**config.mk**
```make
export PLATFORM = ihp-sg13g2
export DESIGN_NAME = uc_secuenciador_flat
export DESIGN_NICKNAME = d
export VERILOG_FILES = /design/src/rtl/uc_secuenciador_if.sv /design/src/rtl/uc_secuenciador.sv /design/src/flat_wrapper.sv
export SDC_FILE = /design/constraint.sdc
export NUM_CORES = 1
export LEC_CHECK = 0
export BUFFER_PORTS_ARGS = -buffer_cell sg13g2_buf_1
export CAP_MARGIN = 30
export CORE_MARGIN = 20
export CORE_UTILIZATION = 30
export DETAILED_ROUTE_END_ITERATION = 8
export SYNTH_ARGS = -nofsm -noshare
export SYNTH_HDL_FRONTEND = slang
export SYNTH_SLANG_ARGS = --single-unit
```
**constraint.sdc**
```tcl
create_clock -name clk -period 1.5 [get_ports clk]
set_clock_uncertainty 0.2 [all_clocks]
set_input_delay 0.15 -clock clk [delete_from_list [all_inputs] [get_ports clk]]
set_output_delay 0.15 -clock clk [all_outputs]
set_load 0.05 [all_outputs]
```
**src/rtl/uc_secuenciador_if.sv**
```systemverilog
`default_nettype none
// ============================================================================
// uc_secuenciador_if : control-unit sequencer bus (UC_ES loop, memory, strobes)
// Revision 1.0
// ============================================================================
interface uc_secuenciador_if #(
  parameter int CNT_W = 16
);
  logic             en;
  logic             mem_ready;
  logic [1:0]       instr_op;
  logic [3:0]       next_state;
  logic [3:0]       Q;
  logic [1:0]       x;
  logic             mem_rd;
  logic             mem_wr;
  logic             ir_we;
  logic             pc_we;
  logic             alu_en;
  logic             alu_src;
  logic             reg_we;
  logic             reg_src_mem;
  logic             instr_done;
  logic             illegal;
  logic [CNT_W-1:0] instr_count;

  modport master (
    output en, mem_ready, instr_op, next_state,
    input  Q, x, mem_rd, mem_wr, ir_we, pc_we, alu_en, alu_src,
           reg_we, reg_src_mem, instr_done, illegal, instr_count
  );

  modport slave (
    input  en, mem_ready, instr_op, next_state,
    output Q, x, mem_rd, mem_wr, ir_we, pc_we, alu_en, alu_src,
           reg_we, reg_src_mem, instr_done, illegal, instr_count
  );
endinterface
`default_nettype wire

```
**src/rtl/uc_secuenciador.sv**
```systemverilog
`default_nettype none
// ============================================================================
// uc_secuenciador : state register, opcode latch and Moore control decoder
// Revision 1.0
// ============================================================================
module uc_secuenciador #(
  parameter int CNT_W = 16
) (
  input  wire logic         clk,
  input  wire logic         rst,
  uc_secuenciador_if.slave  bus
);
  typedef enum logic [3:0] {
    S_FETCH    = 4'd0,
    S_DECODE   = 4'd1,
    S_ALU_RR   = 4'd2,
    S_ALU_IMM  = 4'd3,
    S_STORE    = 4'd4,
    S_LOAD     = 4'd5,
    S_WB_ALU   = 4'd6,
    S_MEM_ADDR = 4'd7,
    S_WB_LOAD  = 4'd8
  } state_t;

  state_t           state_q, state_d;
  logic [1:0]       x_q, x_d;
  logic [CNT_W-1:0] count_q, count_d;
  logic             done_q, done_d;
  logic             illegal_q, illegal_d;
  logic             wait_state, advance, retire;

  always_ff @(posedge clk or posedge rst) begin
    if (rst) begin
      state_q   <= S_FETCH;
      x_q       <= 2'b00;
      count_q   <= '0;
      done_q    <= 1'b0;
      illegal_q <= 1'b0;
    end else begin
      state_q   <= state_d;
      x_q       <= x_d;
      count_q   <= count_d;
      done_q    <= done_d;
      illegal_q <= illegal_d;
    end
  end

  always_comb begin
    wait_state = state_q inside {S_FETCH, S_LOAD, S_STORE};
    advance    = bus.en & ~(wait_state & ~bus.mem_ready);
    retire     = advance & (state_q inside {S_WB_ALU, S_WB_LOAD, S_STORE});

    state_d   = state_q;
    x_d       = x_q;
    count_d   = count_q;
    done_d    = 1'b0;
    illegal_d = illegal_q;

    if (advance) begin
      // Out-of-range next state recovers to FETCH and is remembered until reset
      if (bus.next_state > 4'd8) begin
        state_d   = S_FETCH;
        illegal_d = 1'b1;
      end else begin
        state_d = state_t'(bus.next_state);
      end
      if (state_q == S_FETCH) x_d = bus.instr_op;
    end

    if (retire) begin
      count_d = count_q + CNT_W'(1);
      done_d  = 1'b1;
    end
  end

  logic mem_rd, mem_wr, ir_we, pc_we, alu_en, alu_src, reg_we, reg_src_mem;

  always_comb begin
    mem_rd      = 1'b0;
    mem_wr      = 1'b0;
    ir_we       = 1'b0;
    pc_we       = 1'b0;
    alu_en      = 1'b0;
    alu_src     = 1'b0;
    reg_we      = 1'b0;
    reg_src_mem = 1'b0;
    case (state_q)
      S_FETCH: begin
        mem_rd = 1'b1;
        ir_we  = bus.mem_ready & bus.en;
      end
      S_DECODE:  pc_we = bus.en;
      S_ALU_RR:  alu_en = 1'b1;
      S_ALU_IMM, S_MEM_ADDR: begin
        alu_en  = 1'b1;
        alu_src = 1'b1;
      end
      S_LOAD:    mem_rd = 1'b1;
      S_STORE:   mem_wr = 1'b1;
      S_WB_ALU:  reg_we = bus.en;
      S_WB_LOAD: begin
        reg_we      = bus.en;
        reg_src_mem = 1'b1;
      end
      default: ;
    endcase
  end

  assign bus.Q           = state_q;
  assign bus.x           = x_q;
  assign bus.instr_count = count_q;
  assign bus.instr_done  = done_q;
  assign bus.illegal     = illegal_q;
  assign bus.mem_rd      = mem_rd;
  assign bus.mem_wr      = mem_wr;
  assign bus.ir_we       = ir_we;
  assign bus.pc_we       = pc_we;
  assign bus.alu_en      = alu_en;
  assign bus.alu_src     = alu_src;
  assign bus.reg_we      = reg_we;
  assign bus.reg_src_mem = reg_src_mem;
endmodule
`default_nettype wire

```
**src/flat_wrapper.sv**
```systemverilog
// flat-port wrapper written by rule: the top's interface ports become plain ports
module uc_secuenciador_flat 
#(
  parameter int CNT_W = 16
)
  (clk, rst, bus_en, bus_mem_ready, bus_instr_op, bus_next_state, bus_Q, bus_x, bus_mem_rd, bus_mem_wr, bus_ir_we, bus_pc_we, bus_alu_en, bus_alu_src, bus_reg_we, bus_reg_src_mem, bus_instr_done, bus_illegal, bus_instr_count);
  uc_secuenciador_if #(.CNT_W(CNT_W)) bus_i ();
  input  wire logic clk;
  input  wire logic rst;
  input wire logic [$bits(bus_i.en)-1:0] bus_en;
  input wire logic [$bits(bus_i.mem_ready)-1:0] bus_mem_ready;
  input wire logic [$bits(bus_i.instr_op)-1:0] bus_instr_op;
  input wire logic [$bits(bus_i.next_state)-1:0] bus_next_state;
  output wire logic [$bits(bus_i.Q)-1:0] bus_Q;
  output wire logic [$bits(bus_i.x)-1:0] bus_x;
  output wire logic [$bits(bus_i.mem_rd)-1:0] bus_mem_rd;
  output wire logic [$bits(bus_i.mem_wr)-1:0] bus_mem_wr;
  output wire logic [$bits(bus_i.ir_we)-1:0] bus_ir_we;
  output wire logic [$bits(bus_i.pc_we)-1:0] bus_pc_we;
  output wire logic [$bits(bus_i.alu_en)-1:0] bus_alu_en;
  output wire logic [$bits(bus_i.alu_src)-1:0] bus_alu_src;
  output wire logic [$bits(bus_i.reg_we)-1:0] bus_reg_we;
  output wire logic [$bits(bus_i.reg_src_mem)-1:0] bus_reg_src_mem;
  output wire logic [$bits(bus_i.instr_done)-1:0] bus_instr_done;
  output wire logic [$bits(bus_i.illegal)-1:0] bus_illegal;
  output wire logic [$bits(bus_i.instr_count)-1:0] bus_instr_count;
  assign bus_i.en = bus_en;
  assign bus_i.mem_ready = bus_mem_ready;
  assign bus_i.instr_op = bus_instr_op;
  assign bus_i.next_state = bus_next_state;
  assign bus_Q = bus_i.Q;
  assign bus_x = bus_i.x;
  assign bus_mem_rd = bus_i.mem_rd;
  assign bus_mem_wr = bus_i.mem_wr;
  assign bus_ir_we = bus_i.ir_we;
  assign bus_pc_we = bus_i.pc_we;
  assign bus_alu_en = bus_i.alu_en;
  assign bus_alu_src = bus_i.alu_src;
  assign bus_reg_we = bus_i.reg_we;
  assign bus_reg_src_mem = bus_i.reg_src_mem;
  assign bus_instr_done = bus_i.instr_done;
  assign bus_illegal = bus_i.illegal;
  assign bus_instr_count = bus_i.instr_count;
  uc_secuenciador #(.CNT_W(CNT_W)) u_core (.clk(clk), .rst(rst), .bus(bus_i));
endmodule
```
* Yosys cells after proc, flatten, opt, wreduce, memory -nomap -nowiden *
Index checks and enable logic that the tools add are counted.

cells by class
  add/subtract/negate cells = 1
  magnitude comparators = 1
  equal/unequal tests = 8
  muxes and demuxes = 10
  bitwise gates (word level) = 6
  reduce and logical (&&, ||, !) cells = 9

operators by type and width
  kind                                                   count
  adder 16 x 1 -> 16 bit (second input constant)         1
  == test 4 x 3 -> 1 bit (second input constant)         4
  two-way mux 1 bit                                      9
  == test 4 x 2 -> 1 bit (second input constant)         2
  nonzero test 3 bit                                     2
  OR reduction 2 bit                                     3
  bitwise AND 1 bit                                      4
  == test 4 x 1 -> 1 bit (second input constant)         1
  == test 4 bit (second input constant)                  1
  greater-than comparator 4 bit (second input constant)  1
  logical NOT 4 bit                                      1
  two-way mux 4 bit                                      1
  AND reduction 2 bit                                    2
  OR reduction 3 bit                                     1
  inverter 1 bit                                         2

storage, ports and cells
  bits in registers = 24
  word-level logic and storage cells = 40

* Logic depth before layout (Yosys ltp) *
Gate-level depths: netlist of run 1.

  word-level depth = 7
  depth in mapped cells = 6

* Worst setup path after synthesis of run 1 *
Ideal clock, no wire load.

  path kind = register to register
  start = reg u_core.state_q[3] (netlist: u_core.bus.Q[3])
  end = reg u_core.x_q[0] (netlist: u_core.bus.x[0])
  library setup time = 0.127 ns
  arrival time = 1.624 ns
  path slack = -0.450 ns
  cell stages (with the launch flop) = 5
  path buffers = 0
  clock period less this slack = 1.950 ns
  cell sequence = dfrbpq_1 > nor2_1 > nand2_1 > nor4_1 > mux2_1

on the way
  cells in the longest elaborated chain, start to end = 6
  elaborated cells on any way between the ends = 8

ends and longest elaborated chain
  item                                                                line                                          text
  from (decl)                                                         uc_secuenciador.sv:25                         state_t state_q, state_d;
  from (signal assigned)                                              uc_secuenciador.sv:40                         state_q <= state_d;
  == test 4 x 3 -> 1 bit / logical NOT 4 bit (equally long branches)  uc_secuenciador.sv:49, uc_secuenciador.sv:67
  nonzero test 3 bit                                                  uc_secuenciador.sv:49                         wait_state = state_q inside {S_FETCH, S_LOAD, S_STORE};
  bitwise AND 1 bit                                                   uc_secuenciador.sv:50                         advance = bus.en & ~(wait_state & ~bus.mem_ready);
  inverter 1 bit                                                      uc_secuenciador.sv:50
  bitwise AND 1 bit                                                   uc_secuenciador.sv:50
  AND reduction 2 bit (no source line) (*)                            -
  to (signal assigned)                                                uc_secuenciador.sv:35                         x_q <= 2'b00;
  to (signal assigned)                                                uc_secuenciador.sv:41                         x_q <= x_d;
  to (decl)                                                           uc_secuenciador.sv:26                         logic [1:0] x_q, x_d;

Mark *: on every way between the ends. The rest lies on a longest branch, timed or not.
A chain may end at the register's enable or synchronous reset.

* Worst setup path after layout of run 1 *
  start = reg u_core.state_q[2] (netlist: u_core.bus.Q[2])
  end = out bus_mem_wr

on the way
  cells in the longest elaborated chain, start to end = 2

ends and longest elaborated chain
  item                    line                   text
  == test 4 x 3 -> 1 bit  uc_secuenciador.sv:87  case (state_q)
  two-way mux 1 bit       uc_secuenciador.sv:87
  to (decl)               flat_wrapper.sv:17     output wire logic [$bits(bus_i.mem_wr)-1:0] bus_mem_wr;

No other way between the ends.

==> flow_metrics.tcl, run 1 <==
set metrics [dict create \
    start_util_pct 32.53 \
    dr.first_iter.drc_count 53 \
    synth_largest_area_cell "dfrbpq_1" \
    syn_to_final_growth_pct 23.27 \
    grt_pass1_vias 1034 \
    irDropWorstVdd_uv 5656 \
    cts-htree-levels 2 \
    use_metal4_pct 0 \
    critPathArrivalTime_ns 1.05 \
    rsz0062_at_grt "false" \
    p_leak_nw 262.6 \
    portBuffers 41 \
    fin_ws_ns 0.1035 \
    grt_max_degree 9 \
    report.final.slew_viol_count 0 \
    syn-cell-area_mm2 0.002206 \
    dieHeight_um 125.8 \
    layout_min_cycle_time_ns 1.397 \
    drc 0 \
    synth_fp_nets 126 \
    drive_gt1_share_pct 9.659 \
    layout_common_cells "54 x buf_1, 22 x dfrbpq_1, 12 x xor2_1, 8 x inv_1, 8 x nand2_1" \
    fp-row-count 21 \
    synth.area.top_cells "dfrbpq_1 53%, xor2_1 7.9%, nor4_2 4.9%, mux2_1 4.1%, nor2b_1 2.9%" \
    p_per_area_mw_per_mm2 659.3 \
    drv_cap 0 \
    cts_tree "done" \
    cts_buffer_depth 2 \
    gr-max-usage-layer "Metal2" \
    tightestPinTransition_ns 0.3502 \
    place_ws_ns 0.1480 \
    dp_hpwl_um 3273 \
    gr-usage-metal3_pct 7.206 \
    place_congestion 0.5708 \
    syn_inst 116 \
    r2r_end "u_core.bus.instr_count[9]" \
    grt_use_total_pct 3.865 \
    wire_per_inst_um 23.86 \
    antennaDiodeCount 0 \
    wl_um 4199 \
    gr-total-overflow 0 \
    hold_violations 0 \
    drv_fanout 0 \
    fmaxAchievable_mhz 716.1 \
    cts_buffers 5 \
    ys_ff_latch 24 \
    crit_type "flip-flop to output port" \
    tns_ns 0 \
    grt_pass1_wl_um 6717 \
    cts_root_buf "buf_4" \
    min_path_type "primary input to flip-flop" \
    setup_viol 0 \
    postLayoutCoreUtil_pct 40.10 \
    die-area_mm2 0.01581 \
    yosys_warnings 1 \
    reg2reg_slack_ns 0.14 \
    reg2reg_from "u_core.bus.Q[1]" \
    design.core.area_mm2 0.006782 \
    final_common_cell "buf_1" \
    crit_path_top_delay_cell "dfrbpq_1" \
    first_pass_iters 2 \
    syn-mean-instance-area_um2 19.02 \
    crit_top_cell "buf_1" \
    endpoint_kind "output port" \
    yosysSeqAreaShare_pct 53.29 \
    startpoint_type "flip-flop" \
    ios 42 \
    slew_headroom_pct 86.03 \
    min_delay_path_depth 3 \
    cts.clk_slew.worst_paths_ns 0.04 \
    r2r_cells 5 \
    period_share_pct 93.10 \
    crit_required_ns 1.15 \
    die_x_um 125.8 \
    fin_nets 185 \
    synth_cell_types 24 \
    path_cells "buf_1, nor2b_1, and2_1, buf_1" \
    vias 960 \
    antenna_found_initial 0 \
    outcome "finished clean" \
    max_stage_delay_ns 0.22 \
    yosys.area.top_type_share_pct 53.29 \
    clock-sinks 24 \
    hp-start "bus_en" \
    nWellTaps 0 \
    path_max_fanout 6 \
    insertion_delay_ns 0.19 \
    min_to "u_core.bus.instr_done" \
    grt_use_metal2_pct 8.361 \
    postRouteAntennaNets 0 \
    viasPerCell 5.455 \
]
Yosys cell counts (all sizes together):
| cell type | n |
|---|---|
| nor2 | 6 |
| nand4 | 1 |
| nand2 | 8 |
| nand2b | 2 |
| and4 | 1 |
| buf | 4 |
| o21ai | 4 |
| mux2 | 5 |
| nand3b | 1 |
| xor2 | 12 |
| or2 | 2 |
| nor3 | 6 |
| nor4 | 10 |
| nand3 | 4 |
| and2 | 3 |
| inv | 8 |
| a22oi | 2 |
| xnor2 | 4 |
| dfrbpq | 24 |
| and3 | 1 |
| nor2b | 8 |
flip-flops by register name, indices dropped and copies added, names as in the netlist:
register                cells
u_core.bus.instr_done       1
u_core.bus.instr_count     16
u_core.bus.Q                4
u_core.bus.illegal          1
u_core.bus.x                2
kinds of logic (layout without fill, tap and decap cells):
group | count (synthesis) | count (layout) | share of synthesized area, %
AO/OA/AOI/OAI | 6 | 6 | 2.628
XOR/XNOR | 16 | 16 | 10.53
buffers and inverters | 12 | 72 | 4.605
flip-flops | 24 | 24 | 53.29
multiplexers | 5 | 5 | 4.112
AND/OR/NAND/NOR | 53 | 53 | 24.84
power breakdown:
group | total, mW | switching, mW | internal [mW]
sequential | 1.04 | 0.0583 | 0.986
combinational | 0.467 | 0.333 | 0.135
clock | 0.282 | 0.136 | 0.145
per-stage QoR:
stage          power (mW)  cells  instance area, µm²  hold WS (ns)
6_report            1.793    176                2720      0.009936
2_1_floorplan       1.399    116                2224       0.05510
4_1_cts             1.812    176                2720       0.01029
3_3_place_gp        1.520    164                2560       0.06356
3_5_place_dp        1.525    164                2560       0.06747
5_1_grt             1.869    176                2720       0.02028
what timing repair did:
action,in CTS,in global routing
hold endpoints to repair,4,0
hold buffers,4,0
setup buffers,0,0
gates resized for setup,0,0
how the worst max path moves through the flow:
stage	startpoint	to	slack, ns
after floorplan	u_core.bus.Q[3]	u_core.bus.x[0]	0.04
after CTS	u_core.bus.Q[2]	bus_mem_wr	0.09
final	u_core.bus.Q[2]	bus_mem_wr	0.10
after global placement	bus_en	u_core.bus.instr_count[10]	0.17
after global routing	u_core.bus.Q[1]	u_core.bus.instr_count[8]	0.03
after detailed placement	u_core.bus.Q[1]	u_core.bus.instr_count[8]	0.15
routing by layer:
layer	routed length (µm)	share of wire, %
Metal5	0	0
Metal4	0	0
Metal3	2323	55
Metal2	1875	45
critical path, delay by kind of cell, from the launching register on:
family / cells / cell delay [ns]
buffers and inverters: 2 / 0.35
and+or+nand+nor: 2 / 0.29
DFF: 1 / 0.22
layout make-up:
cell class | count | area [µm²]
clock buffer | 8 | 94.35
fill | 438 | 4062
inverter | 8 | 43.55
multi-input combinational | 80 | 943.5
sequential | 24 | 1179
timing repair buffer | 56 | 459.0
Note: power is estimated with default switching activity, not from simulation.
==> run 2: changes to the inputs <==
Clock period 1.5 ns to 1.65 ns, I/O delays scaled along.
==> run 2 against run 1 <==
- global-route usage decreased by 0.36 points
- highest routed layer is now Metal4
- final area decreased by 2.8%
- critical endpoint is now bus_ir_we
- power decreased by 12%
- largest power group unchanged
==> flow_metrics.tcl, run 2 (same netlist as run 1, synthesis figures left out) <==
set metrics [dict create \
    outcome "finished clean" \
    whs_ns 0.005550 \
    nWellTaps 0 \
    dpl-instance-area_mm2 0.002522 \
    grt_pass1_vias 1009 \
    report.final.slew_viol_count 0 \
    start_util_pct 32.53 \
    p_per_area_mw_per_mm2 596.7 \
    fp-row-count 21 \
    cts_buffers 5 \
    tightestPinTransition_ns 0.3229 \
    min_path_type "primary input to async pin" \
    cts_buffer_depth 2 \
    gr-total-overflow 0 \
    clock-sinks 24 \
    cts-resized-gates 0 \
    fmaxAchievable_mhz 691.6 \
    grt_pass1_wl_um 6112 \
    setup_viol 0 \
    drc 0 \
    viasPerCell 5.400 \
    hold_violations 0 \
    fin_ws_ns 0.2041 \
    critPathArrivalTime_ns 1.08 \
    first_pass_iters 4 \
    ios 42 \
    stdcell_count 170 \
    dieHeight_um 125.8 \
    dr_wl_metal4_um 23 \
    slew_headroom_pct 87.12 \
    period_share_pct 87.63 \
    total_power_mw 1.577 \
    postLayoutCoreUtil_pct 38.98 \
    die-area_mm2 0.01581 \
    ctsHoldBuffers 3 \
    dr.first_iter.drc_count 32 \
    design.core.area_mm2 0.006782 \
    cts_tree "done" \
    syn_to_final_growth_pct 19.82 \
    postRouteAntennaNets 0 \
    dp.cells 162 \
    cts_root_buf "buf_4" \
    rsz0062_at_grt "false" \
    portBuffers 41 \
    cts_setup_buffers 0 \
    drv_fanout 0 \
    largest_reg_flops 16 \
    drv_cap 0 \
    final_common_cell "buf_1" \
    die_x_um 125.8 \
    path_max_fanout 8 \
    layout_min_cycle_time_ns 1.446 \
    fill_cells 435 \
    insertion_delay_ns 0.19 \
    antenna_found_initial 0 \
    cts-htree-levels 2 \
    metal3_length_um 2116 \
    fin_nets 182 \
    layout_common_cells "50 x buf_1, 24 x dfrbpq_1, 12 x xor2_1, 8 x inv_1, 8 x nand2_1" \
    vias 918 \
    crit_type "flip-flop to output port" \
    wl_um 3945 \
    p_leak_nw 268.4 \
    wl_metal2_um 1805 \
    cts.clk_slew.worst_paths_ns 0.04 \
    fin_area_mm2 0.002644 \
    antennaDiodeCount 0 \
    grt_use_total_pct 3.504 \
    startpoint_type "flip-flop" \
    crit_required_ns 1.28 \
    place_congestion 0.5829 \
    grt_max_degree 9 \
    endpoint_kind "output port" \
    tns_ns 0 \
    drive_gt1_share_pct 7.647 \
    place_ws_ns 0.2298 \
    wire_per_inst_um 23.21 \
    dp_hpwl_um 3256 \
    irDropWorstVdd_uv 7807 \
]
==> run 2: worst paths after layout <==
check / from / end / slack (ns) / depth (start not counted)
min: rst / u_core.bus.instr_count[3] / 0.006 / 2
max reg2reg: u_core.bus.Q[1] / u_core.bus.instr_count[8] / 0.28 / 5
min in group clk: bus_next_state[1] / u_core.bus.Q[3] / 0.01 / 4
min reg2reg: u_core.bus.instr_count[15] / u_core.bus.instr_count[15] / 0.07 / 1
max: u_core.bus.Q[3] / bus_ir_we / 0.20 / 4
max in group asynchronous: rst / u_core.bus.Q[3] / 0.95 / 3
==> run 2: worst max-delay path: stages (launching register included) <==
cell	delay, ns
dfrbpq_1	0.23
nor2_1	0.14
nand2_1	0.11
nor4_2	0.17
buf_1	0.25
==> run 2: cell type report <==
cell class | instances | area (µm²) | area share [%]
multi-input cells | 80 | 939.9 | 35.55
flip-flops and latches | 24 | 1176 | 44.47
repair buffers | 53 | 411.9 | 15.58
inverters | 8 | 43.55 | 1.647
clock buffers | 5 | 72.58 | 2.745
==> run 2: metal layers <==
layer / part of all wire [%] / vias to the layer above / GRT usage (%)
Metal1: - / 520 / -
Metal2: 46 / 394 / 7.316
Metal4: 0.58 / 0 / 0
Metal5: 0 / - / 0
Metal3: 54 / 4 / 6.733
==> run 2: where the power goes <==
part | total [mW] | internal, mW | switching (mW)
Sequential | 0.944 | 0.896 | 0.0486
Clock | 0.222 | 0.111 | 0.110
Combinational | 0.411 | 0.112 | 0.299
==> run 3: changes to the inputs <==
Settings changed: CORE_MARGIN 20 to unset.
==> run 3 against run 2 <==
- non-clock buffer count did not move
- sequential share of layout area fell by 0.18 points
- clock power rose by 4%
- clock-buffer cell count did not move
- wire length rose by 0.41%
- flip-flop and latch count did not move
- power rose by 0.54%
- final area rose by 0.41%
- fmax fell by 1.7%
- register-to-register slack barely moved
- largest cell class unchanged
- largest power group unchanged
- highest routed layer unchanged
==> flow_metrics.tcl, run 3 (same netlist as run 1, synthesis figures left out) <==
set metrics [dict create \
    reg2reg_from "u_core.bus.Q[0]" \
    setup_viol 0 \
    cts_buffers 5 \
    critPathArrivalTime_ns 1.11 \
    stdcell_count 170 \
    place_ws_ns 0.2016 \
    irDropWorstVdd_uv 2342 \
    whs_ns 0.03175 \
    drv_fanout 0 \
    report.final.slew_viol_count 0 \
    min_delay_path_depth 3 \
    r2r_end "u_core.bus.instr_count[9]" \
    fin_area_mm2 0.002654 \
    grt_max_degree 9 \
    die-area_mm2 0.01458 \
    cts-resized-gates 0 \
    start_util_pct 31.05 \
    dp_hpwl_um 3179 \
    startpoint "u_core.bus.Q[3]" \
    drive_gt1_share_pct 8.235 \
    largest_reg_flops 16 \
    design.core.area_mm2 0.007105 \
    cts_tree "done" \
    ios 42 \
    fp-row-count 22 \
    nWellTaps 0 \
    dr_wl_metal4_um 12 \
    tightestPinTransition_ns 0.2984 \
    drc 0 \
    r2r_cells 5 \
    period_share_pct 89.15 \
    startpoint_type "flip-flop" \
    outcome "finished clean" \
    p_per_area_mw_per_mm2 597.5 \
    drv_cap 0 \
    hold_violations 0 \
    min_path_type "primary input to flip-flop" \
    fin_nets 182 \
    layout_min_cycle_time_ns 1.471 \
    crit_required_ns 1.28 \
    wl_metal2_um 2002 \
    path_max_fanout 8 \
    place_congestion 0.5707 \
    fin_ws_ns 0.1791 \
    tns_ns 0 \
    wire_per_inst_um 23.30 \
    viasPerCell 5.412 \
    cts-htree-levels 2 \
    endpoint_kind "output port" \
    dp.cells 161 \
    layout_common_cells "48 x buf_1, 24 x dfrbpq_1, 12 x xor2_1, 8 x inv_1, 8 x nand2_1" \
    cts_buffer_depth 2 \
    antenna_found_initial 0 \
    reg2reg_slack_ns 0.28 \
    grt_pass1_vias 1031 \
    slew_headroom_pct 88.10 \
    wl_um 3961 \
    hp-start "bus_en" \
    dr.first_iter.drc_count 23 \
    insertion_delay_ns 0.19 \
    die_x_um 120.8 \
    syn_to_final_growth_pct 20.31 \
    postRouteAntennaNets 0 \
    cts_setup_buffers 0 \
    portBuffers 41 \
    min_to "u_core.bus.instr_done" \
    metal3_length_um 1946 \
    gr-total-overflow 0 \
    vias 920 \
    ctsHoldBuffers 4 \
    clock-sinks 24 \
    fmaxAchievable_mhz 679.8 \
    cts.clk_slew.worst_paths_ns 0.04 \
    antennaDiodeCount 0 \
    grt_use_total_pct 4.160 \
    rsz0062_at_grt "false" \
    p_leak_nw 288.1 \
    cts_root_buf "buf_4" \
    final_common_cell "buf_1" \
    grt_pass1_wl_um 6444 \
    crit_type "flip-flop to output port" \
    dieHeight_um 120.8 \
    dpl-instance-area_mm2 0.002517 \
    first_pass_iters 4 \
]
==> run 3: cell types whose count changed in the layout (fill, tap and decap cells not counted), sizes merged <==
cell / previous run / this run
buf: 55 / 54
dlygate4sd3: 3 / 4
==> run 3: per-stage QoR <==
stage          total power [mW]  utilization [%]
4_1_cts                   1.606            37.36
3_5_place_dp              1.367            35.42
6_report                  1.586            37.36
3_3_place_gp              1.366            35.42
2_1_floorplan             1.269                -
5_1_grt                   1.663            37.36
==> run 3: area by class of cell <==
| cell class | instances | area, µm² |
|---|---|---|
| inverters | 8 | 43.55 |
| clock buffers | 5 | 72.58 |
| repair buffers | 53 | 422.8 |
| flip-flops and latches | 24 | 1176 |
| multi-input cells | 80 | 939.9 |
| fillers | 456 | 4451 |
==> run 3: where the power goes <==
part	internal, mW	total (mW)	switching, mW
sequential	0.895	0.946	0.0511
combinational	0.113	0.409	0.296
clock	0.112	0.230	0.119
==> run 3: worst max-delay path, cell delays in order, from the launching register on <==
cell and delay [ns]:
dfrbpq_1 0.24, nor2_1 0.13, nand2_1 0.11, nor4_2 0.18, buf_1 0.26
==> run 3: how the worst max path moves through the flow <==
stage / endpoint / slack [ns] / cells past startpoint
floorplan: u_core.bus.x[0] / 0.09 / 4
CTS: bus_ir_we / 0.16 / 4
global route: bus_ir_we / 0.04 / 4
finish: bus_ir_we / 0.18 / 4
detailed placement: u_core.bus.instr_count[9] / 0.20 / 6
global placement: u_core.bus.instr_count[9] / 0.22 / 6
==> run 3: layer usage <==
layer   track usage [%]  vias to the layer above  part of all wire [%]
Metal4                0                        0                  0.30
Metal5                0                        -                     0
Metal1                -                      524                     -
Metal2            9.748                      393                    51
Metal3            7.164                        3                    49
